===== src/rtl/icache_pkg.sv =====
// Shared types, geometry and address-slicing helpers for the instruction-cache
// lookup/refill controller.
package icache_pkg;

  localparam int ADDR_W   = 18;
  localparam int TAG_W    = 7;
  localparam int IDX_W    = 7;
  localparam int SETS     = 1 << IDX_W;
  localparam int WORDS    = 4;
  localparam int DATA_W   = 32;
  localparam int THREAD_W = 2;
  localparam int OFF_W    = ADDR_W - TAG_W - IDX_W;
  localparam int BEAT_W   = $clog2(WORDS);

  typedef enum logic [2:0] {
    S_IDLE    = 3'd0,
    S_COMPARE = 3'd1,
    S_MEM_REQ = 3'd2,
    S_REFILL  = 3'd3,
    S_UPDATE  = 3'd4,
    S_RESP    = 3'd5
  } state_t;

  typedef struct packed {
    logic [ADDR_W-1:0]   addr;
    logic [THREAD_W-1:0] thread;
  } fetch_req_t;

  function automatic logic [TAG_W-1:0] get_tag(input logic [ADDR_W-1:0] addr);
    return addr[ADDR_W-1 -: TAG_W];
  endfunction

  function automatic logic [IDX_W-1:0] get_idx(input logic [ADDR_W-1:0] addr);
    return addr[OFF_W +: IDX_W];
  endfunction

  function automatic logic [ADDR_W-1:0] line_addr(input logic [ADDR_W-1:0] addr);
    return {addr[ADDR_W-1:OFF_W], {OFF_W{1'b0}}};
  endfunction

endpackage


===== src/rtl/icache_valid_array.sv =====
// Per-set valid flops: async reset, synchronous clear-all, single-set write,
// combinational single-set read.
module icache_valid_array
  import icache_pkg::*;
(
  input  logic             clk,
  input  logic             nReset,
  input  logic             clear_all,
  input  logic             set_en,
  input  logic [IDX_W-1:0] set_idx,
  input  logic [IDX_W-1:0] rd_idx,
  output logic             rd_valid
);

  logic [SETS-1:0] valid_q;

  for (genvar s = 0; s < SETS; s++) begin : g_set
    always_ff @(posedge clk or negedge nReset) begin
      if (!nReset)                                   valid_q[s] <= 1'b0;
      else if (clear_all)                            valid_q[s] <= 1'b0;
      else if (set_en && (set_idx == IDX_W'(s)))     valid_q[s] <= 1'b1;
    end
  end

  assign rd_valid = valid_q[rd_idx];

endmodule


===== src/rtl/icache_lookup_ctrl.sv =====
// Instruction-cache lookup and line-refill controller in front of the tag
// memory; one request outstanding except for the hit/accept overlap.
module icache_lookup_ctrl
  import icache_pkg::*;
(
  input  logic                  clk,
  input  logic                  nReset,
  input  logic                  req_valid,
  input  logic [ADDR_W-1:0]     req_addr,
  input  logic [THREAD_W-1:0]   req_thread,
  output logic                  req_ready,
  output logic                  tag_rd_en,
  output logic [IDX_W-1:0]      tag_rd_index,
  input  logic [TAG_W-1:0]      tag_cmp,
  output logic                  tag_wr_en,
  output logic [IDX_W-1:0]      tag_wr_index,
  output logic [TAG_W-1:0]      tag_wr_tag,
  output logic                  mem_req_valid,
  output logic [ADDR_W-1:0]     mem_req_addr,
  input  logic                  mem_req_ready,
  input  logic                  mem_rsp_valid,
  input  logic [DATA_W-1:0]     mem_rsp_data,
  output logic                  data_wr_en,
  output logic [IDX_W+BEAT_W-1:0] data_wr_index,
  output logic [DATA_W-1:0]     data_wr_data,
  input  logic                  flush,
  output logic                  resp_valid,
  output logic                  resp_hit,
  output logic [ADDR_W-1:0]     resp_addr,
  output logic [THREAD_W-1:0]   resp_thread
);

  state_t              state_q, state_d;
  fetch_req_t          req_q;
  logic [BEAT_W-1:0]   beat_q;
  logic                flush_pending_q;

  logic                rd_valid, hit, accept, flush_now, line_done;
  logic [TAG_W-1:0]    reg_tag;
  logic [IDX_W-1:0]    reg_idx;

  assign reg_tag   = get_tag(req_q.addr);
  assign reg_idx   = get_idx(req_q.addr);
  assign hit       = (state_q == S_COMPARE) && rd_valid && (tag_cmp == reg_tag);
  // The flush cycle is an IDLE cycle that accepts nothing, so the clear never
  // races a lookup of the set it is invalidating.
  assign flush_now = (state_q == S_IDLE) && flush_pending_q;
  assign req_ready = !flush_pending_q && ((state_q == S_IDLE) || hit);
  assign accept    = req_valid && req_ready;
  assign line_done = (state_q == S_REFILL) && mem_rsp_valid &&
                     (beat_q == BEAT_W'(WORDS-1));

  icache_valid_array u_valid (
    .clk       (clk),
    .nReset    (nReset),
    .clear_all (flush_now),
    .set_en    (state_q == S_UPDATE),
    .set_idx   (reg_idx),
    .rd_idx    (reg_idx),
    .rd_valid  (rd_valid)
  );

  always_comb begin
    state_d = state_q;
    unique case (state_q)
      S_IDLE:    if (accept) state_d = S_COMPARE;
      S_COMPARE: if (!hit) state_d = S_MEM_REQ;
                 else if (!accept) state_d = S_IDLE;
      S_MEM_REQ: if (mem_req_ready) state_d = S_REFILL;
      S_REFILL:  if (line_done) state_d = S_UPDATE;
      S_UPDATE:  state_d = S_RESP;
      S_RESP:    state_d = S_IDLE;
      default:   state_d = S_IDLE;
    endcase
  end

  always_ff @(posedge clk or negedge nReset) begin
    if (!nReset) begin
      state_q         <= S_IDLE;
      req_q           <= '0;
      beat_q          <= '0;
      flush_pending_q <= 1'b0;
    end else begin
      state_q <= state_d;
      if (accept) req_q <= '{addr: req_addr, thread: req_thread};
      if (state_q == S_MEM_REQ)                        beat_q <= '0;
      else if ((state_q == S_REFILL) && mem_rsp_valid) beat_q <= beat_q + 1'b1;
      // A pulse landing in the flush cycle itself re-arms the flush.
      if (flush)          flush_pending_q <= 1'b1;
      else if (flush_now) flush_pending_q <= 1'b0;
    end
  end

  // Tag read is issued in the accept cycle; nothing reads in UPDATE, so a
  // follow-on request to the same set sees the freshly written tag.
  assign tag_rd_en     = accept;
  assign tag_rd_index  = accept ? get_idx(req_addr) : '0;

  assign tag_wr_en     = (state_q == S_UPDATE);
  assign tag_wr_index  = tag_wr_en ? reg_idx : '0;
  assign tag_wr_tag    = tag_wr_en ? reg_tag : '0;

  assign mem_req_valid = (state_q == S_MEM_REQ);
  assign mem_req_addr  = mem_req_valid ? line_addr(req_q.addr) : '0;

  assign data_wr_en    = (state_q == S_REFILL) && mem_rsp_valid;
  assign data_wr_index = data_wr_en ? {reg_idx, beat_q} : '0;
  assign data_wr_data  = data_wr_en ? mem_rsp_data : '0;

  assign resp_valid    = hit || (state_q == S_RESP);
  assign resp_hit      = hit;
  assign resp_addr     = resp_valid ? req_q.addr : '0;
  assign resp_thread   = resp_valid ? req_q.thread : '0;

endmodule


===== config.mk =====
export PLATFORM = asap7
export DESIGN_NAME = icache_lookup_ctrl
export DESIGN_NICKNAME = d
export VERILOG_FILES = /design/src/rtl/icache_pkg.sv /design/src/rtl/icache_valid_array.sv /design/src/rtl/icache_lookup_ctrl.sv
export SDC_FILE = /design/constraint.sdc
export NUM_CORES = 1
export LEC_CHECK = 0
export CAP_MARGIN = 20
export CORE_MARGIN = 1
export CORE_UTILIZATION = 23
export CORNER = WC
export DETAILED_ROUTE_END_ITERATION = 8
export DONT_BUFFER_PORTS = 1
export SYNTH_ARGS = -nofsm -noshare
export SYNTH_HDL_FRONTEND = slang
export SYNTH_SLANG_ARGS = --single-unit

===== constraint.sdc =====
# times in ps, capacitances in fF
create_clock -name clk -period 690 [get_ports clk]
set_clock_uncertainty 5 [all_clocks]
set_input_delay 0 -clock clk [delete_from_list [all_inputs] [get_ports clk]]
set_output_delay 0 -clock clk [all_outputs]
set_load 2 [all_outputs]

===== asap7_excerpts/config.mk =====
# Excerpt of asap7/config.mk
# The design's config.mk overrides what is set with ?=.
export DONT_USE_CELLS          = *x1p*_ASAP7* *xp*_ASAP7*
export DONT_USE_CELLS          += SDF* ICG*
export IO_PLACER_H             ?= M4
export IO_PLACER_V             ?= M5
export MIN_ROUTING_LAYER       ?= M2
export MIN_CLK_ROUTING_LAYER   ?= M4
export MAX_ROUTING_LAYER       ?= M7

===== asap7_excerpts/tech.lef =====
# Excerpt of asap7/lef/asap7_tech_1x_201209.lef
LAYER M1
  TYPE ROUTING ;
  DIRECTION VERTICAL ;
  PITCH 0.036 ;
  WIDTH 0.018 ;
END M1
LAYER M2
  TYPE ROUTING ;
  DIRECTION HORIZONTAL ;
  WIDTH 0.018 ;
  PITCH 0.045 0.036 ;
END M2
LAYER M3
  TYPE ROUTING ;
  DIRECTION VERTICAL ;
  PITCH 0.036 ;
  WIDTH 0.018 ;
END M3
LAYER M4
  TYPE ROUTING ;
  DIRECTION HORIZONTAL ;
  PITCH 0.048 ;
  WIDTH 0.024 ;
END M4
LAYER M5
  TYPE ROUTING ;
  DIRECTION VERTICAL ;
  PITCH 0.048 ;
  WIDTH 0.024 ;
END M5
LAYER M6
  TYPE ROUTING ;
  DIRECTION HORIZONTAL ;
  PITCH 0.064 ;
  WIDTH 0.032 ;
END M6
LAYER M7
  TYPE ROUTING ;
  DIRECTION VERTICAL ;
  PITCH 0.064 ;
  WIDTH 0.032 ;
  TYPE ROUTING ;
  DIRECTION VERTICAL ;
END M7
# Excerpt of asap7/lef/asap7sc7p5t_28_R_1x_220121a.lef
SITE asap7sc7p5t
  CLASS CORE ;
  SIZE 0.054 BY 0.270 ;
END asap7sc7p5t

===== asap7_excerpts/setRC.tcl =====
# Excerpt of asap7/setRC.tcl
# kohm/um and fF/um, for estimates until the routed wires are extracted.
set_layer_rc -layer M2 -resistance 4.62311E-02 -capacitance 1.84542E-01
set_layer_rc -layer M3 -resistance 3.63251E-02 -capacitance 1.53955E-01
set_layer_rc -layer M4 -resistance 2.03083E-02 -capacitance 1.89434E-01
set_layer_rc -layer M5 -resistance 1.93005E-02 -capacitance 1.71593E-01
set_layer_rc -layer M6 -resistance 1.18619E-02 -capacitance 1.76146E-01
set_layer_rc -layer M7 -resistance 1.25311E-02 -capacitance 1.47030E-01
set_wire_rc -signal -resistance 3.23151E-02 -capacitance 1.73323E-01
set_wire_rc -clock -resistance 5.13971E-02 -capacitance 1.44549E-01

===== asap7_excerpts/cells.lib =====
/* Parts of the Liberty data used for synthesis and timing (excerpt, values as in the source).
   Cells: for some kinds of gate, the type with the most total area after synthesis of the first
   run. Some cells of the worst setup path after layout of the first run are included. Delay tables
   are given for some arcs of that path, cut to the rows and columns near its slews and loads. Of an
   arc's conditions, only those that set its delay on the path are kept. The other tables are
   samples, cut to their first index points. All files have the units and conditions of the first.
   Other cells, attributes and tables are omitted. */
/* asap7/lib/NLDM/asap7sc7p5t_AO_RVT_SS_nldm_211120.lib.gz */
library (asap7sc7p5t_AO_RVT_SS_nldm_211120) {
  delay_model : table_lookup;
  capacitive_load_unit (1,ff);
  leakage_power_unit : "1pW";
  time_unit : "1ps";
  voltage_unit : "1V";
  nom_temperature : 100;
  nom_voltage : 0.63;
  operating_conditions (PVT_0P63V_100C) {
    process : 1;
    temperature : 100;
    voltage : 0.63;
  }
  lu_table_template (delay_template_7x7_x1) {
    variable_1 : input_net_transition;
    variable_2 : total_output_net_capacitance;
  }
  cell (AO32x1_ASAP7_75t_R) {
    area : 0.11664;
    pin (Y) {
      direction : output;
      function : "(A1 * A2 * A3) + (B1 * B2)";
      timing () {
        related_pin : "B1";
        timing_sense : positive_unate;
        timing_type : combinational;
        when : "(A1 * A2 * !A3 * B2)";
        cell_fall (delay_template_7x7_x1) {
          index_1 ("10, 20");
          index_2 ("1.44, 2.88, 5.76");
          values ( \
            "48.8593, 57.5465, 72.7447", \
            "51.5442, 60.2453, 75.4225" \
          );
        }
      }
    }
    pin (A1) {
      direction : input;
      capacitance : 0.466978;
      rise_capacitance : 0.464106;
      fall_capacitance : 0.466978;
    }
    pin (A2) {
      direction : input;
      capacitance : 0.382854;
      rise_capacitance : 0.382854;
      fall_capacitance : 0.380172;
    }
    pin (A3) {
      direction : input;
      capacitance : 0.431154;
      rise_capacitance : 0.431154;
      fall_capacitance : 0.427334;
    }
    pin (B1) {
      direction : input;
      capacitance : 0.415392;
      rise_capacitance : 0.415392;
      fall_capacitance : 0.415157;
    }
    pin (B2) {
      direction : input;
      capacitance : 0.373094;
      rise_capacitance : 0.373094;
      fall_capacitance : 0.368904;
    }
  }
}
/* asap7/lib/NLDM/asap7sc7p5t_OA_RVT_SS_nldm_211120.lib.gz */
library (asap7sc7p5t_OA_RVT_SS_nldm_211120) {
  lu_table_template (delay_template_7x7_x1) {
    variable_1 : input_net_transition;
    variable_2 : total_output_net_capacitance;
  }
  cell (OA21x2_ASAP7_75t_R) {
    area : 0.10206;
    leakage_power () {
      value : 2495.68;
    }
    pin (Y) {
      direction : output;
      function : "(A1 * B) + (A2 * B)";
    }
    pin (A1) {
      direction : input;
      capacitance : 0.513005;
      rise_capacitance : 0.508331;
      fall_capacitance : 0.513005;
    }
    pin (A2) {
      direction : input;
      capacitance : 0.542924;
      rise_capacitance : 0.542924;
      fall_capacitance : 0.542145;
    }
    pin (B) {
      direction : input;
      capacitance : 0.531608;
      rise_capacitance : 0.531608;
      fall_capacitance : 0.525547;
    }
  }
  cell (OA33x2_ASAP7_75t_R) {
    area : 0.1458;
    pin (Y) {
      direction : output;
      function : "(A1 * B1) + (A1 * B2) + (A1 * B3) + (A2 * B1) + (A2 * B2) + (A2 * B3) + (A3 * B1) + (A3 * B2) + (A3 * B3)";
      timing () {
        related_pin : "A2";
        timing_sense : positive_unate;
        timing_type : combinational;
        when : "(!A1 * !A3 * B1 * B2 * !B3)";
        cell_fall (delay_template_7x7_x1) {
          index_1 ("20, 40");
          index_2 ("1.44, 2.88");
          values ( \
            "64.801, 71.7869", \
            "69.2902, 76.2598" \
          );
        }
      }
    }
    pin (A1) {
      direction : input;
      capacitance : 0.47547;
      rise_capacitance : 0.475469;
      fall_capacitance : 0.47547;
    }
    pin (A2) {
      direction : input;
      capacitance : 0.447283;
      rise_capacitance : 0.447283;
      fall_capacitance : 0.445937;
    }
    pin (A3) {
      direction : input;
      capacitance : 0.509;
      rise_capacitance : 0.509;
      fall_capacitance : 0.501864;
    }
    pin (B1) {
      direction : input;
      capacitance : 0.507334;
      rise_capacitance : 0.502964;
      fall_capacitance : 0.507334;
    }
    pin (B2) {
      direction : input;
      capacitance : 0.487607;
      rise_capacitance : 0.484076;
      fall_capacitance : 0.487607;
    }
    pin (B3) {
      direction : input;
      capacitance : 0.543279;
      rise_capacitance : 0.543279;
      fall_capacitance : 0.542943;
    }
  }
}
/* asap7/lib/NLDM/asap7sc7p5t_SEQ_RVT_SS_nldm_220123.lib */
library (asap7sc7p5t_SEQ_RVT_SS_nldm_220123) {
  lu_table_template (delay_template_7x7) {
    variable_1 : input_net_transition;
    variable_2 : total_output_net_capacitance;
  }
  power_lut_template (passive_power_template_7x1) {
    variable_1 : input_transition_time;
  }
  cell (DFFASRHQNx1_ASAP7_75t_R) {
    area : 0.37908;
    leakage_power () {
      value : 4004.39;
    }
    pin (QN) {
      direction : output;
      function : "IQN";
      timing () {
        related_pin : "CLK";
        timing_sense : non_unate;
        timing_type : rising_edge;
        cell_fall (delay_template_7x7) {
          index_1 ("5, 10, 20, 40");
          index_2 ("0.72, 1.44, 2.88");
          values ( \
            "80.3453, 89.6984, 103.894", \
            "82.1774, 91.5516, 105.75", \
            "85.879, 95.2297, 109.433", \
            "92.7843, 102.134, 116.347" \
          );
        }
      }
    }
    pin (CLK) {
      direction : input;
      capacitance : 0.433982;
      rise_capacitance : 0.433982;
      fall_capacitance : 0.433396;
      internal_power () {
        when : "(!D * !RESETN * !SETN * !QN)";
        rise_power (passive_power_template_7x1) {
          index_1 ("5, 10");
          values ( \
            "0.212268, 0.210696" \
          );
        }
      }
    }
    pin (D) {
      direction : input;
      capacitance : 0.527811;
      rise_capacitance : 0.527811;
      fall_capacitance : 0.521693;
    }
    pin (RESETN) {
      direction : input;
      capacitance : 0.704025;
      rise_capacitance : 0.704025;
      fall_capacitance : 0.701066;
    }
    pin (SETN) {
      direction : input;
      capacitance : 1.02641;
      rise_capacitance : 1.02641;
      fall_capacitance : 1.0259;
    }
    ff (IQN,IQNN) {
      clear : "!SETN";
      clocked_on : "CLK";
      next_state : "!D";
      preset : "!RESETN";
    }
  }
}
/* asap7/lib/NLDM/asap7sc7p5t_SIMPLE_RVT_SS_nldm_211120.lib.gz */
library (asap7sc7p5t_SIMPLE_RVT_SS_nldm_211120) {
  lu_table_template (delay_template_7x7_x1) {
    variable_1 : input_net_transition;
    variable_2 : total_output_net_capacitance;
  }
  cell (AND2x2_ASAP7_75t_R) {
    area : 0.08748;
    leakage_power () {
      value : 2258.46;
    }
    pin (Y) {
      direction : output;
      function : "(A * B)";
    }
    pin (A) {
      direction : input;
      capacitance : 0.447496;
      rise_capacitance : 0.447496;
      fall_capacitance : 0.437154;
    }
    pin (B) {
      direction : input;
      capacitance : 0.490388;
      rise_capacitance : 0.489888;
      fall_capacitance : 0.490388;
    }
  }
  cell (AND3x1_ASAP7_75t_R) {
    area : 0.08748;
    pin (Y) {
      direction : output;
      function : "(A * B * C)";
      timing () {
        related_pin : "C";
        timing_sense : positive_unate;
        timing_type : combinational;
        cell_fall (delay_template_7x7_x1) {
          index_1 ("10, 20, 40");
          index_2 ("0.72, 1.44");
          values ( \
            "23.9155, 27.985", \
            "27.5578, 31.6213", \
            "34.0864, 38.1808" \
          );
        }
      }
    }
    pin (A) {
      direction : input;
      capacitance : 0.548668;
      rise_capacitance : 0.547046;
      fall_capacitance : 0.548668;
    }
    pin (B) {
      direction : input;
      capacitance : 0.511133;
      rise_capacitance : 0.511133;
      fall_capacitance : 0.501984;
    }
    pin (C) {
      direction : input;
      capacitance : 0.510343;
      rise_capacitance : 0.510343;
      fall_capacitance : 0.499426;
    }
  }
  cell (NOR2x1_ASAP7_75t_R) {
    area : 0.08748;
    leakage_power () {
      value : 1352.53;
    }
    pin (Y) {
      direction : output;
      function : "(!A * !B)";
    }
    pin (A) {
      direction : input;
      capacitance : 0.940205;
      rise_capacitance : 0.913092;
      fall_capacitance : 0.940205;
    }
    pin (B) {
      direction : input;
      capacitance : 0.955654;
      rise_capacitance : 0.955654;
      fall_capacitance : 0.953931;
    }
  }
  cell (OR4x1_ASAP7_75t_R) {
    area : 0.10206;
    pin (Y) {
      direction : output;
      function : "(A) + (B) + (C) + (D)";
      timing () {
        related_pin : "B";
        timing_sense : positive_unate;
        timing_type : combinational;
        cell_fall (delay_template_7x7_x1) {
          index_1 ("5, 10, 20");
          index_2 ("1.44, 2.88");
          values ( \
            "59.8954, 70.001", \
            "60.7786, 70.8689", \
            "62.5703, 72.6589" \
          );
        }
      }
    }
    pin (A) {
      direction : input;
      capacitance : 0.553988;
      rise_capacitance : 0.553988;
      fall_capacitance : 0.55117;
    }
    pin (B) {
      direction : input;
      capacitance : 0.50988;
      rise_capacitance : 0.503481;
      fall_capacitance : 0.50988;
    }
    pin (C) {
      direction : input;
      capacitance : 0.505853;
      rise_capacitance : 0.497947;
      fall_capacitance : 0.505853;
    }
    pin (D) {
      direction : input;
      capacitance : 0.524946;
      rise_capacitance : 0.515291;
      fall_capacitance : 0.524946;
    }
  }
}

Word-level counts from Yosys, hierarchy flattened
Cells that the tools add are included.
Widths: inputs -> output; s select.
{"block": "op_classes", "n_addsub": 1, "n_mul": 0, "n_div": 0, "n_lt_le_gt_ge": 1, "eq_ne": 138, "shift": 0, "mux": 276, "n_bitwise": 0, "n_reduce_logical": 271}
{"op": "$eq 7x7->1 const B", "n": 64}
{"op": "$reduce_bool 2->1", "n": 130}
{"op": "$mux 1", "n": 259}
{"op": "$eq 7x6->1 const B", "n": 32}
{"op": "$logic_and 1x1->1", "n": 135}
{"op": "$eq 7x5->1 const B", "n": 16}
{"op": "$eq 7x4->1 const B", "n": 8}
{"op": "$mux 18", "n": 2}
{"op": "$mux 32", "n": 1}
{"op": "$eq 7x3->1 const B", "n": 4}
{"op": "$mux 7", "n": 3}
{"op": "$mux 3", "n": 5}
{"op": "$pmux 3 s5", "n": 1}
{"op": "$eq 7x2->1 const B", "n": 2}
{"op": "$mux 9", "n": 1}
{"op": "$lt 7x8->1 const B", "n": 1}
{"op": "$bmux 1 s7", "n": 1}
{"op": "$eq 7x1->1 const B", "n": 1}
{"op": "$eq 7x7->1", "n": 1}
{"op": "$logic_not 7->1", "n": 1}
{"op": "$eq 3x2->1 const B", "n": 2}
{"op": "$eq 3x3->1 const B", "n": 2}
{"op": "$mux 2", "n": 3}
{"op": "$ne 2x2->1 const B", "n": 2}
{"op": "9 further kinds", "n": 10}
{"block": "word_totals", "ff_bits": 154, "latchBits": 0, "ram_bits": 0, "rom_bits": 0, "in_bits": 65, "output_inout_bits": 107, "wordCells": 820, "mem_count": 0}

Depth between registers and ports, before layout
Gate-level depths: netlist of the first run.
{"block": "logic_depth", "depth_word": 10, "mapped_depth": 13, "ltp_nobuf": 8}

Hierarchy
From an unflattened synthesis of the first run, not the netlist that was laid out.
{"block": "unflattened", "hier_cells": 1080, "hier_area_um2": 146.908}
{"module": "icache_valid_array", "n_inst": 1, "cells_per_inst": 713, "area_each_um2": 102.672, "seq_area_each_um2": 48.522}
{"module": "icache_lookup_ctrl", "n_inst": 1, "cells_per_inst": 367, "area_each_um2": 44.236, "seq_area_each_um2": 9.856}

Least setup slack after synthesis of the first run
No wires, ideal clock.
{"block": "synth_timing", "path_type": "reg2out", "start": "reg req_q (netlist bit reg_idx[1])", "end": "out tag_rd_index[3]", "arrival_ps": 592.1, "required_time_ps": 685.0, "setup_slack_ps": 92.9, "path_stages_with_launch": 12, "n_path_buf": 4, "cell_sequence": "DFFASRHQNx1 BUFx12f BUFx2 OA211x2 OA33x2 AND3x1 OR4x1 OA21x2 AND2x4 BUFx12f OA211x2 BUFx6f"}
{"block": "synth_via", "elab_chain_cells": 8}
{"element": "start, declared", "line": "icache_lookup_ctrl.sv:34", "source": "fetch_req_t req_q;"}
{"element": "start signal, assigned", "line": "icache_lookup_ctrl.sv:85", "source": "if (accept) req_q <= '{addr: req_addr, thread: req_thread};"}
{"element": "$bmux 1 s7", "line": "icache_valid_array.sv:25", "source": "assign rd_valid = valid_q[rd_idx];"}
{"element": "$mux 1 (not written as such)", "line": "icache_valid_array.sv:25"}
{"element": "$logic_and 1x1->1 (2 in a row)", "line": "icache_lookup_ctrl.sv:44", "source": "assign hit = (state_q == S_COMPARE) && rd_valid && (tag_cmp == reg_tag);"}
{"element": "$logic_or 1x1->1", "line": "icache_lookup_ctrl.sv:48", "source": "assign req_ready = !flush_pending_q && ((state_q == S_IDLE) || hit);"}
{"element": "$logic_and 1x1->1", "line": "icache_lookup_ctrl.sv:48"}
{"element": "$logic_and 1x1->1", "line": "icache_lookup_ctrl.sv:49", "source": "assign accept = req_valid && req_ready;"}
{"element": "$mux 7", "line": "icache_lookup_ctrl.sv:97", "source": "assign tag_rd_index = accept ? get_idx(req_addr) : '0;"}
{"element": "end, declared", "line": "icache_lookup_ctrl.sv:13", "source": "output logic [IDX_W-1:0] tag_rd_index,"}
No other way between the ends. The select of a mux whose other input is x is not followed.

Worst setup path after layout of the first run
{"block": "layout_timing", "start": "reg req_q (netlist bit reg_idx[1])", "end": "out resp_addr[10]"}
{"block": "layout_via", "elab_chain_cells": 6}
{"element": "$bmux 1 s7", "line": "icache_valid_array.sv:25"}
{"element": "$mux 1 (not written as such)", "line": "icache_valid_array.sv:25"}
{"element": "$logic_and 1x1->1 (2 in a row)", "line": "icache_lookup_ctrl.sv:44"}
{"element": "$logic_or 1x1->1", "line": "icache_lookup_ctrl.sv:110", "source": "assign resp_valid = hit || (state_q == S_RESP);"}
{"element": "$mux 18", "line": "icache_lookup_ctrl.sv:112", "source": "assign resp_addr = resp_valid ? req_q.addr : '0;"}
{"element": "end, declared", "line": "icache_lookup_ctrl.sv:29", "source": "output logic [ADDR_W-1:0] resp_addr,"}
No other way between the ends. The select of a mux whose other input is x is not followed.

Cells and area after synthesis of the first run, for the excerpt's cell types
{"cell_type": "DFFASRHQNx1", "n": 154, "total_area_um2": 58.378}
{"cell_type": "OA21x2", "n": 133, "total_area_um2": 13.574}
{"cell_type": "NOR2x1", "n": 141, "total_area_um2": 12.335}
{"cell_type": "AND2x2", "n": 85, "total_area_um2": 7.436}
{"cell_type": "AND3x1", "n": 24, "total_area_um2": 2.100}
{"cell_type": "AO32x1", "n": 15, "total_area_um2": 1.750}
{"cell_type": "OA33x2", "n": 10, "total_area_um2": 1.458}
{"cell_type": "OR4x1", "n": 3, "total_area_um2": 0.306}
{"cell_type": "types not in the excerpt (28)", "n": 473, "total_area_um2": 43.419}
{"cell_type": "total", "n": 1038, "total_area_um2": 140.755}

Slew, load and delay along the final worst setup path of the first run
Loads are pin plus wire capacitance. Wire resistance can move a delay away from a plain table lookup.
{"block": "layout_path_start", "path_type": "reg2out", "launch_clk_at_ps": 111.7}
{"cell_type": "DFFASRHQNx1", "pins": "CLK->QN", "edges": "rise->fall", "input_wire_delay_ps": 0.0, "in_slew_ps": 18.7, "output_load_fF": 1.18, "cell_delay_ps": 91.3, "out_arrival_ps": 203.0}
{"cell_type": "BUFx6f", "pins": "A->Y", "edges": "fall->fall", "input_wire_delay_ps": 0.1, "in_slew_ps": 40.7, "output_load_fF": 9.86, "cell_delay_ps": 42.4, "out_arrival_ps": 245.5}
{"cell_type": "BUFx6f", "pins": "A->Y", "edges": "fall->fall", "input_wire_delay_ps": 1.2, "in_slew_ps": 26.5, "output_load_fF": 4.67, "cell_delay_ps": 32.4, "out_arrival_ps": 279.1}
{"cell_type": "BUFx12f", "pins": "A->Y", "edges": "fall->fall", "input_wire_delay_ps": 2.0, "in_slew_ps": 17.8, "output_load_fF": 9.31, "cell_delay_ps": 29.9, "out_arrival_ps": 311.0}
{"cell_type": "OA211x2", "pins": "A2->Y", "edges": "fall->fall", "input_wire_delay_ps": 1.4, "in_slew_ps": 17.3, "output_load_fF": 0.98, "cell_delay_ps": 49.8, "out_arrival_ps": 362.2}
{"cell_type": "OA33x2", "pins": "A2->Y", "edges": "fall->fall", "input_wire_delay_ps": 0.1, "in_slew_ps": 21.7, "output_load_fF": 0.67, "cell_delay_ps": 61.5, "out_arrival_ps": 423.8}
{"cell_type": "AND3x1", "pins": "C->Y", "edges": "fall->fall", "input_wire_delay_ps": 0.1, "in_slew_ps": 23.6, "output_load_fF": 0.71, "cell_delay_ps": 28.7, "out_arrival_ps": 452.5}
{"cell_type": "OR4x1", "pins": "B->Y", "edges": "fall->fall", "input_wire_delay_ps": 0.1, "in_slew_ps": 12.7, "output_load_fF": 2.76, "cell_delay_ps": 70.2, "out_arrival_ps": 522.8}
{"cell_type": "OA21x2", "pins": "A1->Y", "edges": "fall->fall", "input_wire_delay_ps": 0.6, "in_slew_ps": 45.9, "output_load_fF": 1.04, "cell_delay_ps": 44.3, "out_arrival_ps": 567.7}
{"cell_type": "AO32x1", "pins": "B1->Y", "edges": "fall->fall", "input_wire_delay_ps": 0.1, "in_slew_ps": 16.0, "output_load_fF": 3.06, "cell_delay_ps": 60.0, "out_arrival_ps": 627.8}
{"cell_type": "BUFx3", "pins": "A->Y", "edges": "fall->fall", "input_wire_delay_ps": 0.4, "in_slew_ps": 42.8, "output_load_fF": 5.60, "cell_delay_ps": 46.4, "out_arrival_ps": 674.5}
{"cell_type": "AND2x2", "pins": "B->Y", "edges": "fall->fall", "input_wire_delay_ps": 0.1, "in_slew_ps": 27.0, "output_load_fF": 2.26, "cell_delay_ps": 38.8, "out_arrival_ps": 713.4}
{"block": "layout_capture", "arrival_ps": 713.6, "required_time_ps": 685.0, "setup_slack_ps": -28.6}

==> metrics, run 1 <==
critical path peak fanout=13; Max Cap Viol=0; RD Place Congestion=0.574; dpl ws=29.0 ps; Final ANT Viol Nets=0; share of cells above drive strength 1=43.6%; DR WL/cell=2.54 um; combinational share of power=40.6%; worst hold path type=in -> reg; post-synthesis sequential area ratio=41.5%; Slew Viols, Final=0; CTS tree=done; CTS root buf=BUFx8; reg-to-reg setup timing slack=6 ps; min cycle time layout=719 ps; leakage power=2170 nW; first-pass GRT wire length=5.62 mm; I/O Pins=172; Cells after Synth=1,038; Synth area leaders=DFFASRHQNx1, OA21x2, NOR2x1; # diodes=0; FP Rows=91; largest net degree at the start of global routing=155; Layout Nets=1,346; final hold vios=0; startpoint type of the worst setup path=register; Flop pwr share=21.3%; all-layer global routing usage=6.20%; global route overflow=0; fin util=27.6%; outcome=finished, violations left; unrepaired setup endpoints after global routing=true; Max Fclk=1390 MHz; routed vias=10,900; Core Box Area=606 um^2; synthesized area per cell=0.136 um^2; Final WS setup=-28.6 ps; Distinct cells, synth=36; Synth area leader=DFFASRHQNx1; Port Buffers=0; Critical Path Sink Type=primary output; Clock Sinks=154; Layout area overhead=19.1%; CTS max path bufs=2; Net Sw Frac=39.7%; # DRC=0; Initial Utilization=23.2%; Yosys reg bits=154; failing checks=negative setup slack; Max-slew headroom=25.2%; fin crit share=104%; top-area cell type share of the netlist area=41.5%; NetSw=0.000260 W; DP HPWL=2.40 mm; Vias/cell=7.36; WP data required=685 ps; H-tree levels=4; internal power=0.000392 W; crit path kind=reg -> out; drt first pass iters=4; Setup Viol. Count Final=30; Iter 0 DRT Violations=357; measured slew at the worst slew-check pin=239 ps; Max VDD drop=0.00206 V; Yosys warning count=1; Reg clk slew, reported paths=19 ps; Die Height=26.7 um; vias in the first global route=10,000; Die X=26.7 um; CTS buffer count=17; Die ar.=715 um^2; PD cells=3900 nW/um^2; Clock power frac=38.1%; Clock Latency Late Sink=113 ps; synthesized cell area=141 um^2; critical path arrival=714 ps; Post-Route WL=3.75 mm
## Yosys cell counts
cell and count:
DFFASRHQNx1 154, NOR2x1 141, OA21x2 133, INVx1 91
OA211x2 90, AND2x2 85, BUFx2 78, NAND2x1 74
OR3x1 36, OR2x2 27, AND3x1 24, AO32x1 15
AOI211x1 14, OA33x2 10, AO221x1 7, BUFx3 7
XOR2x2 7, AND4x1 6, BUFx12f 6, OA22x2 6
BUFx6f 5, AOI21x1 4, AO21x1 3, OR4x1 3
AND2x4 1, AO31x2 1, AO33x2 1, BUFx4f 1
INVx2 1, NOR3x1 1, OA222x2 1, OAI21x1 1
OAI22x1 1, TIEHIx1 1, TIELOx1 1, XNOR2x2 1
## routing by layer
metal  track usage (%)  routed length [um]
M7                   0                   0
M6                   0                   0
M5               0.809                  41
M4                2.29                 441
M3                13.1                1900
M2                13.9                1370
## cell families (layout without fill, tap and decap cells)
kind of cell	count (synthesis)	in the layout	share of synthesized area, %
compound gates	287	287	23.6
xor+xnor	8	8	0.912
buf+inv	189	288	9.06
flops	154	154	41.5
other cells	2	158	0.0622
simple gates	398	399	24.9
## critical path: stages, from the launching register on
cell and delay (ps):
DFFASRHQNx1 91, BUFx6f 42, BUFx6f 32, BUFx12f 30, OA211x2 50, OA33x2 61
AND3x1 29, OR4x1 70, OA21x2 44, AO32x1 60, BUFx3 46, AND2x2 39
## final cells by class
| type | instances | area (um^2) |
|---|---|---|
| Fill cell | 2568 | 439 |
| Multi-Input combinational cell | 694 | 70.3 |
| Sequential cell | 154 | 58.4 |
| Timing Repair Buffer | 164 | 15.5 |
| Tie cell | 158 | 6.91 |
| Clock buffer | 24 | 6.42 |
| Tap cell | 182 | 5.31 |
| Inverter | 92 | 4.05 |
| Clock inverter | 8 | 0.685 |
## power by group through the flow
stage | clock (W) | sequential [W] | combinational (W)
after floorplan | 0 | 0.000139 | 0.000213
after global placement | 0 | 0.000142 | 0.000223
after detailed placement | 0 | 0.000142 | 0.000224
after CTS | 0.000251 | 0.000139 | 0.000257
after global routing | 0.000259 | 0.000140 | 0.000276
final | 0.000249 | 0.000140 | 0.000266
## registers in the layout, summed over array words and instances (netlist names)
signal and count:
u_valid.valid_q 128, req_q 6, beat_q 2, reg_idx 7
flush_pending_q 1, state_q 3, reg_tag 7
## per-stage QoR
stage,TNS (ps),std cells,area [um^2],hold WS [ps],power (W)
final,-635,1476,168,2.12,0.000654
after global routing,-1128,1476,168,1.58,0.000675
after CTS,-599,1467,165,0.147,0.000647
after detailed placement,0,1308,147,-28.4,0.000367
after global placement,0,1308,147,-28.0,0.000365
after floorplan,0,1194,148,-33.2,0.000351
## cells in the final DEF, fill, tap and decap left out, types with 15 or more instances in the layout
cell	netlist	final
INVx1	91	91
OA211x2	90	90
AND3x1	24	24
BUFx2	78	133
TIEHIx1	1	154
DFFASRHQNx1	154	154
OA21x2	133	133
OR3x1	36	35
BUFx16f	0	17
NAND2x1	74	72
NOR2x1	141	141
AND2x2	85	77
OR2x2	27	27
AO32x1	15	15
## worst paths after layout
| check | from | end | cells past startpoint |
|---|---|---|---|
| max | reg_idx[1]$_DFFE_PN0P_ | resp_addr[10] | 11 |
| min | req_addr[17] | reg_tag[6]$_DFFE_PN0P_ | 6 |
| max reg2reg | reg_idx[1]$_DFFE_PN0P_ | state_q[1]$_DFFE_PN0P_ | 13 |
| min reg2reg | u_valid.valid_q[36]$_DFFE_PN0P_ | u_valid.valid_q[36]$_DFFE_PN0P_ | 1 |
| max in group asynchronous | nReset | u_valid.valid_q[85]$_DFFE_PN0P_ | 7 |
| min in group asynchronous | nReset | reg_tag[3]$_DFFE_PN0P_ | 6 |
## what timing repair did
item / CTS / global route
setup buffers: 10 / 2
gates cloned: 9 / 2
endpoints found under the setup margin: 30 / 38
pin swaps: 3 / 3
hold buffers: 108 / 4
hold endpoints to repair: 180 / 32
No activity file was read; power rests on OpenSTA's default activity.
==> run 2, diff against run 1 <==
--- a/config.mk
+++ b/config.mk
@@ -11,6 +11,7 @@
 export CORNER = WC
 export DETAILED_ROUTE_END_ITERATION = 8
 export DONT_BUFFER_PORTS = 1
+export MAX_ROUTING_LAYER = M5
 export SYNTH_ARGS = -nofsm -noshare
 export SYNTH_HDL_FRONTEND = slang
 export SYNTH_SLANG_ARGS = --single-unit
==> metrics, run 2 (synthesized netlist as in run 1, its figures left out) <==
outcome=finished, violations left (unchanged); failing checks=negative setup slack (unchanged); Post-Route Setup TNS=-500 ps (was -635 ps); max FFs per register=128 (unchanged); DP HPWL=2.41 mm (was 2.40 mm); Final ANT Viol Nets=0 (unchanged); WP data required=685 ps (about the same); PD cells=3860 nW/um^2 (was 3900 nW/um^2); Iter 0 DRT Violations=339 (was 357); vias in the first global route=9,940 (was 10,000); Die X=26.7 um (unchanged); global route overflow=0 (unchanged); Max-slew headroom=21.9% (was 25.2%); Final WS setup=-26.5 ps (was -28.6 ps); Net Sw Frac=40.3% (was 39.7%); fillers=2,578 (was 2,568); flip-flop and latch area=58.4 um^2 (unchanged); critical-path cell list=BUFx6f -> BUFx4f -> OA211x2 -> OA33x2 -> AND3x1 -> OR4x1 -> OA21x2 -> AO32x1 -> BUFx6f -> AND2x2 (was BUFx6f -> BUFx6f -> BUFx12f -> OA211x2 -> OA33x2 -> AND3x1 -> OR4x1 -> OA21x2 -> AO32x1 -> BUFx3 -> AND2x2); Setup Viol. Count Final=26 (was 30); critical path arrival=712 ps (was 714 ps); max incr delay on CP=91 ps (about the same); Reg clk slew, reported paths=19 ps (about the same); DR WL/cell=2.53 um (was 2.54 um); all-layer global routing usage=8.04% (was 6.20%); critical path peak fanout=26 (was 13); # DRC=0 (unchanged); fin crit share=104% (about the same); Flop pwr share=21.7% (was 21.3%); Max VDD drop=0.00214 V (was 0.00206 V); commonest non-fill, non-tap cells in the layout=DFFASRHQNx1, TIEHIx1, NOR2x1 (unchanged); Post-Layout Inst Area=167 um^2 (was 168 um^2); FP Rows=91 (unchanged); RD Place Congestion=0.632 (was 0.574); Core Box Area=606 um^2 (unchanged); NetSw=0.000259 W (was 0.000260 W); # diodes=0 (unchanged); Slew Viols, Final=0 (unchanged); final hold vios=0 (unchanged); Clock Sinks=154 (unchanged); Layout Nets=1,346 (unchanged); Port Buffers=0 (unchanged); Clock Latency Late Sink=115 ps (was 113 ps); dpl ws=31.1 ps (was 29.0 ps); CTS max path bufs=2 (unchanged); crit-path most repeated cell=BUFx6f (unchanged); min cycle time layout=717 ps (was 719 ps); CTS buffer count=17 (unchanged); share of cells above drive strength 1=43.5% (was 43.6%); first-pass GRT wire length=5.58 mm (was 5.62 mm); Max Fclk=1400 MHz (was 1390 MHz); largest net degree at the start of global routing=155 (unchanged); leakage power=2140 nW (was 2170 nW); Max Cap Viol=0 (unchanged); Hold WS=2.23 ps (was 2.12 ps); Die ar.=715 um^2 (unchanged); internal power=0.000382 W (was 0.000392 W); CTS tree=done (unchanged); crit path kind=reg -> out (unchanged); Clock power frac=37.4% (was 38.1%); worst hold path type=in -> reg (unchanged); unrepaired setup endpoints after global routing=true (unchanged); H-tree levels=4 (unchanged); Post-Route WL=3.73 mm (was 3.75 mm); Biggest register=u_valid.valid_q (unchanged); Die Height=26.7 um (unchanged); drt first pass iters=5 (was 4); Vias/cell=7.36 (about the same); slowest stage cell, crit path=DFFASRHQNx1 (unchanged); combinational share of power=40.9% (was 40.6%); Initial Utilization=23.2% (unchanged); startpoint type of the worst setup path=register (unchanged); Cell Area, Placed=147 um^2 (unchanged); Multi-input gate area=70.0 um^2 (was 70.3 um^2); I/O Pins=172 (unchanged); CTS root buf=BUFx8 (unchanged); total power=0.000643 W (was 0.000654 W); Layout area overhead=18.4% (was 19.1%); Critical Path Sink Type=primary output (unchanged); routed vias=10,900 (about the same); measured slew at the worst slew-check pin=250 ps (was 239 ps)
run 2: cell types whose count changed in the layout (fill, tap and decap cells not counted), sizes merged:
cell  change
INV       +1
BUF       -3
AND2      +1
run 2: path summary, 6_finish.rpt:
check / start / end / slack, ps / cells past startpoint
min in group asynchronous: nReset / req_q[0]$_DFFE_PN0P_ / 9 / 6
hold / removal: req_addr[10] / reg_idx[6]$_DFFE_PN0P_ / 2 / 6
hold reg to reg: u_valid.valid_q[36]$_DFFE_PN0P_ / u_valid.valid_q[36]$_DFFE_PN0P_ / 82 / 1
setup / recovery: reg_idx[1]$_DFFE_PN0P_ / resp_addr[5] / -27 / 10
setup reg to reg: reg_idx[1]$_DFFE_PN0P_ / state_q[1]$_DFFE_PN0P_ / 12 / 14
max in group asynchronous: nReset / u_valid.valid_q[126]$_DFFE_PN0P_ / 545 / 7
run 2: power groups by stage:
stage / registers (W) / logic (W) / clock network [W]
6_report: 0.000139 / 0.000263 / 0.000240
5_1_grt: 0.000140 / 0.000273 / 0.000250
4_1_cts: 0.000139 / 0.000256 / 0.000242
3_5_place_dp: 0.000142 / 0.000225 / 0
3_3_place_gp: 0.000142 / 0.000223 / 0
2_1_floorplan: 0.000139 / 0.000213 / 0
run 2: worst max-delay path, delay by kind of cell, from the launching register on:
kind / cells / cell delay (ps)
flops: 1 / 91
buf+inv: 3 / 134
simple gates: 3 / 145
compound gates: 4 / 216
run 2: layer usage:
| metal | vias up | GRT usage (%) | share of wire [%] | routed length, um |
|---|---|---|---|---|
| M1 | 3821 | - | - | - |
| M2 | 6105 | 14.2 | 37 | 1390 |
| M3 | 853 | 13.0 | 50 | 1880 |
| M4 | 71 | 1.68 | 11 | 402 |
| M5 | 0 | 1.02 | 1.5 | 57 |
| M6 | 0 | - | 0 | 0 |
| M7 | - | - | 0 | 0 |
run 2: area by class of cell:
| cell class | instances | share of cell area, % |
|---|---|---|
| Tap cell | 182 | 3.18 |
| Clock inverter | 9 | 0.472 |
| Sequential cell | 154 | 35.0 |
| Multi-Input combinational cell | 695 | 42.0 |
| Clock buffer | 22 | 3.60 |
| Inverter | 92 | 2.43 |
| Timing Repair Buffer | 163 | 9.11 |
| Tie cell | 158 | 4.15 |
run 2: repair_timing:
| action | 4_1_cts | 5_1_grt |
|---|---|---|
| hold buffers | 107 | 4 |
| setup buffers | 10 | 5 |
| endpoints found under the hold margin | 180 | 31 |
| gates cloned | 6 | 2 |
| pin swaps | 3 | 6 |
| setup endpoints to repair | 30 | 38 |
run 2: per-stage QoR:
stage,util [%],cells
after global routing,27.5,1475
final,27.5,1475
after floorplan,-,1194
after detailed placement,24.2,1308
after CTS,27.1,1462
after global placement,24.2,1308
==> run 3, diff against run 2 <==
--- a/config.mk
+++ b/config.mk
@@ -6,12 +6,12 @@
 export NUM_CORES = 1
 export LEC_CHECK = 0
 export CAP_MARGIN = 20
-export CORE_MARGIN = 1
 export CORE_UTILIZATION = 23
 export CORNER = WC
 export DETAILED_ROUTE_END_ITERATION = 8
 export DONT_BUFFER_PORTS = 1
 export MAX_ROUTING_LAYER = M5
+export PLACE_DENSITY_LB_ADDON = 0.15
 export SYNTH_ARGS = -nofsm -noshare
 export SYNTH_HDL_FRONTEND = slang
 export SYNTH_SLANG_ARGS = --single-unit
==> metrics, run 3 (synthesized netlist as in run 1, its figures left out) <==
outcome=finished, violations left (unchanged); failing checks=negative setup slack (unchanged); DP HPWL=2.70 mm (was 2.41 mm); Die Height=26.7 um (unchanged); CTS tree=done (unchanged); startpoint type of the worst setup path=register (unchanged); H-tree levels=4 (unchanged); min cycle time layout=733 ps (was 717 ps); leakage power=2120 nW (was 2140 nW); PD cells=4000 nW/um^2 (was 3860 nW/um^2); share of cells above drive strength 1=43.4% (was 43.5%); Clock Sinks=154 (unchanged); max incr delay on CP=95 ps (was 91 ps); Max Fclk=1360 MHz (was 1400 MHz); first-pass GRT wire length=5.95 mm (was 5.58 mm); max FFs per register=128 (unchanged); Reg clk slew, reported paths=19 ps (about the same); critical path arrival=728 ps (was 712 ps); Final WS setup=-43.0 ps (was -26.5 ps); largest net degree at the start of global routing=155 (unchanged); crit-path most repeated cell=BUFx6f (unchanged); Biggest register=u_valid.valid_q (unchanged); vias in the first global route=9,641 (was 9,940); Layout Nets=1,345 (was 1,346); Post-Layout Inst Area=166 um^2 (was 167 um^2); DR WL/cell=2.80 um (was 2.53 um); critical path peak fanout=21 (was 26); Die ar.=715 um^2 (unchanged); unrepaired setup endpoints after global routing=true (unchanged); # DRC=0 (unchanged); # diodes=0 (unchanged); drt first pass iters=4 (was 5); Clock Latency Late Sink=123 ps (was 115 ps); RD Place Congestion=0.605 (was 0.632); Die X=26.7 um (unchanged); Core Box Area=606 um^2 (unchanged); I/O Pins=172 (unchanged); dpl ws=45.6 ps (was 31.1 ps); Max Cap Viol=0 (unchanged); fin crit share=106% (was 104%); Post-Route Setup TNS=-1041 ps (was -500 ps); critical-path cell list=BUFx6f -> BUFx6f -> NAND2x1 -> OA211x2 -> OA33x2 -> AND3x1 -> OR4x1 -> OA21x2 -> AO32x1 -> BUFx6f -> AND2x2 (was BUFx6f -> BUFx4f -> OA211x2 -> OA33x2 -> AND3x1 -> OR4x1 -> OA21x2 -> AO32x1 -> BUFx6f -> AND2x2); worst hold path type=in -> reg (unchanged); global route overflow=0 (unchanged); Port Buffers=0 (unchanged); Final ANT Viol Nets=0 (unchanged); Layout area overhead=18.2% (was 18.4%); final hold vios=0 (unchanged); Cell Area, Placed=147 um^2 (about the same); fin util=27.4% (was 27.5%); all-layer global routing usage=9.08% (was 8.04%); commonest non-fill, non-tap cells in the layout=DFFASRHQNx1, TIEHIx1, NOR2x1 (unchanged); Iter 0 DRT Violations=270 (was 339); measured slew at the worst slew-check pin=248 ps (was 250 ps); CTS max path bufs=2 (unchanged); crit path kind=reg -> out (unchanged); slowest stage cell, crit path=DFFASRHQNx1 (unchanged); routed vias=10,600 (was 10,900); fillers=2,787 (was 2,578); CTS root buf=BUFx8 (unchanged); WP data required=685 ps (about the same); Initial Utilization=23.2% (unchanged); Critical Path Sink Type=primary output (unchanged); Vias/cell=7.18 (was 7.36); Max-slew headroom=22.5% (was 21.9%); Post-Route WL=4.12 mm (was 3.73 mm); CTS buffer count=17 (unchanged); Setup Viol. Count Final=30 (was 26); Slew Viols, Final=0 (unchanged); Max VDD drop=0.00156 V (was 0.00214 V); FP Rows=91 (unchanged)
-- run 3: changes by cell type in the layout (fill, tap and decap cells not counted), sizes merged --
cell / delta
INV: -6
BUF: +6
AND2: -1
-- run 3: critical path, delay by kind of cell (launching register included) --
kind            cells  cell delay, ps
simple gates        4             162
compound gates      4             209
flops               1              95
buf+inv             3             125
-- run 3: per-layer routing --
| layer | wire length, um | up-vias | track usage (%) | share of wire (%) |
|---|---|---|---|---|
| M4 | 272 | 127 | 2.39 | 6.6 |
| M1 | - | 3818 | - | - |
| M5 | 130 | 0 | 1.81 | 3.2 |
| M6 | 0 | 0 | - | 0 |
| M7 | 0 | - | - | 0 |
| M2 | 1770 | 6124 | 16.6 | 43 |
| M3 | 1950 | 510 | 13.4 | 47 |
-- run 3: per-stage QoR --
step	hold slack, ps	instances	total power (W)
2_1_floorplan	-33.2	1194	0.000351
3_3_place_gp	-19.4	1312	0.000376
3_5_place_dp	-19.7	1312	0.000375
4_1_cts	1.54	1462	0.000669
5_1_grt	0.0840	1474	0.000692
6_report	5.61	1474	0.000665
-- run 3: power by group --
part | switching, W | internal (W) | leakage, nW
Sequential | 0.00000967 | 0.000129 | 280
Combinational | 0.000160 | 0.000104 | 1690
Clock | 0.0000906 | 0.000169 | 154
Total | 0.000260 | 0.000403 | 2120
-- run 3: worst paths after layout --
kind / start / end / slack [ps] / cells past startpoint
max in group asynchronous: nReset / u_valid.valid_q[32]$_DFFE_PN0P_ / 453 / 8
worst max register to register: reg_idx[1]$_DFFE_PN0P_ / reg_tag[6]$_DFFE_PN0P_ / 12 / 13
worst max-delay path: reg_idx[1]$_DFFE_PN0P_ / resp_thread[1] / -43 / 11
worst min register to register: u_valid.valid_q[40]$_DFFE_PN0P_ / u_valid.valid_q[40]$_DFFE_PN0P_ / 82 / 1
worst min-delay path: req_addr[7] / reg_idx[3]$_DFFE_PN0P_ / 6 / 5
min in group asynchronous: nReset / u_valid.valid_q[20]$_DFFE_PN0P_ / 9 / 6
-- run 3: final cells by class --
type                       count  area [um^2]  area share (%)
tap                          182         5.31            3.19
timing repair buffer         163         14.5            8.70
clock inverter                 3        0.262           0.158
tie                          158         6.91            4.15
sequential                   154         58.4            35.1
inverter                      92         4.04            2.43
multi-input combinational    694         69.9            42.0
clock buffer                  28         7.04            4.23
-- run 3: timing repair --
item,4_1_cts,5_1_grt
pin swaps,3,1
endpoints found under the hold margin,180,53
gates cloned,3,0
setup buffers,6,7
hold buffers,110,3
setup endpoints to repair,30,30
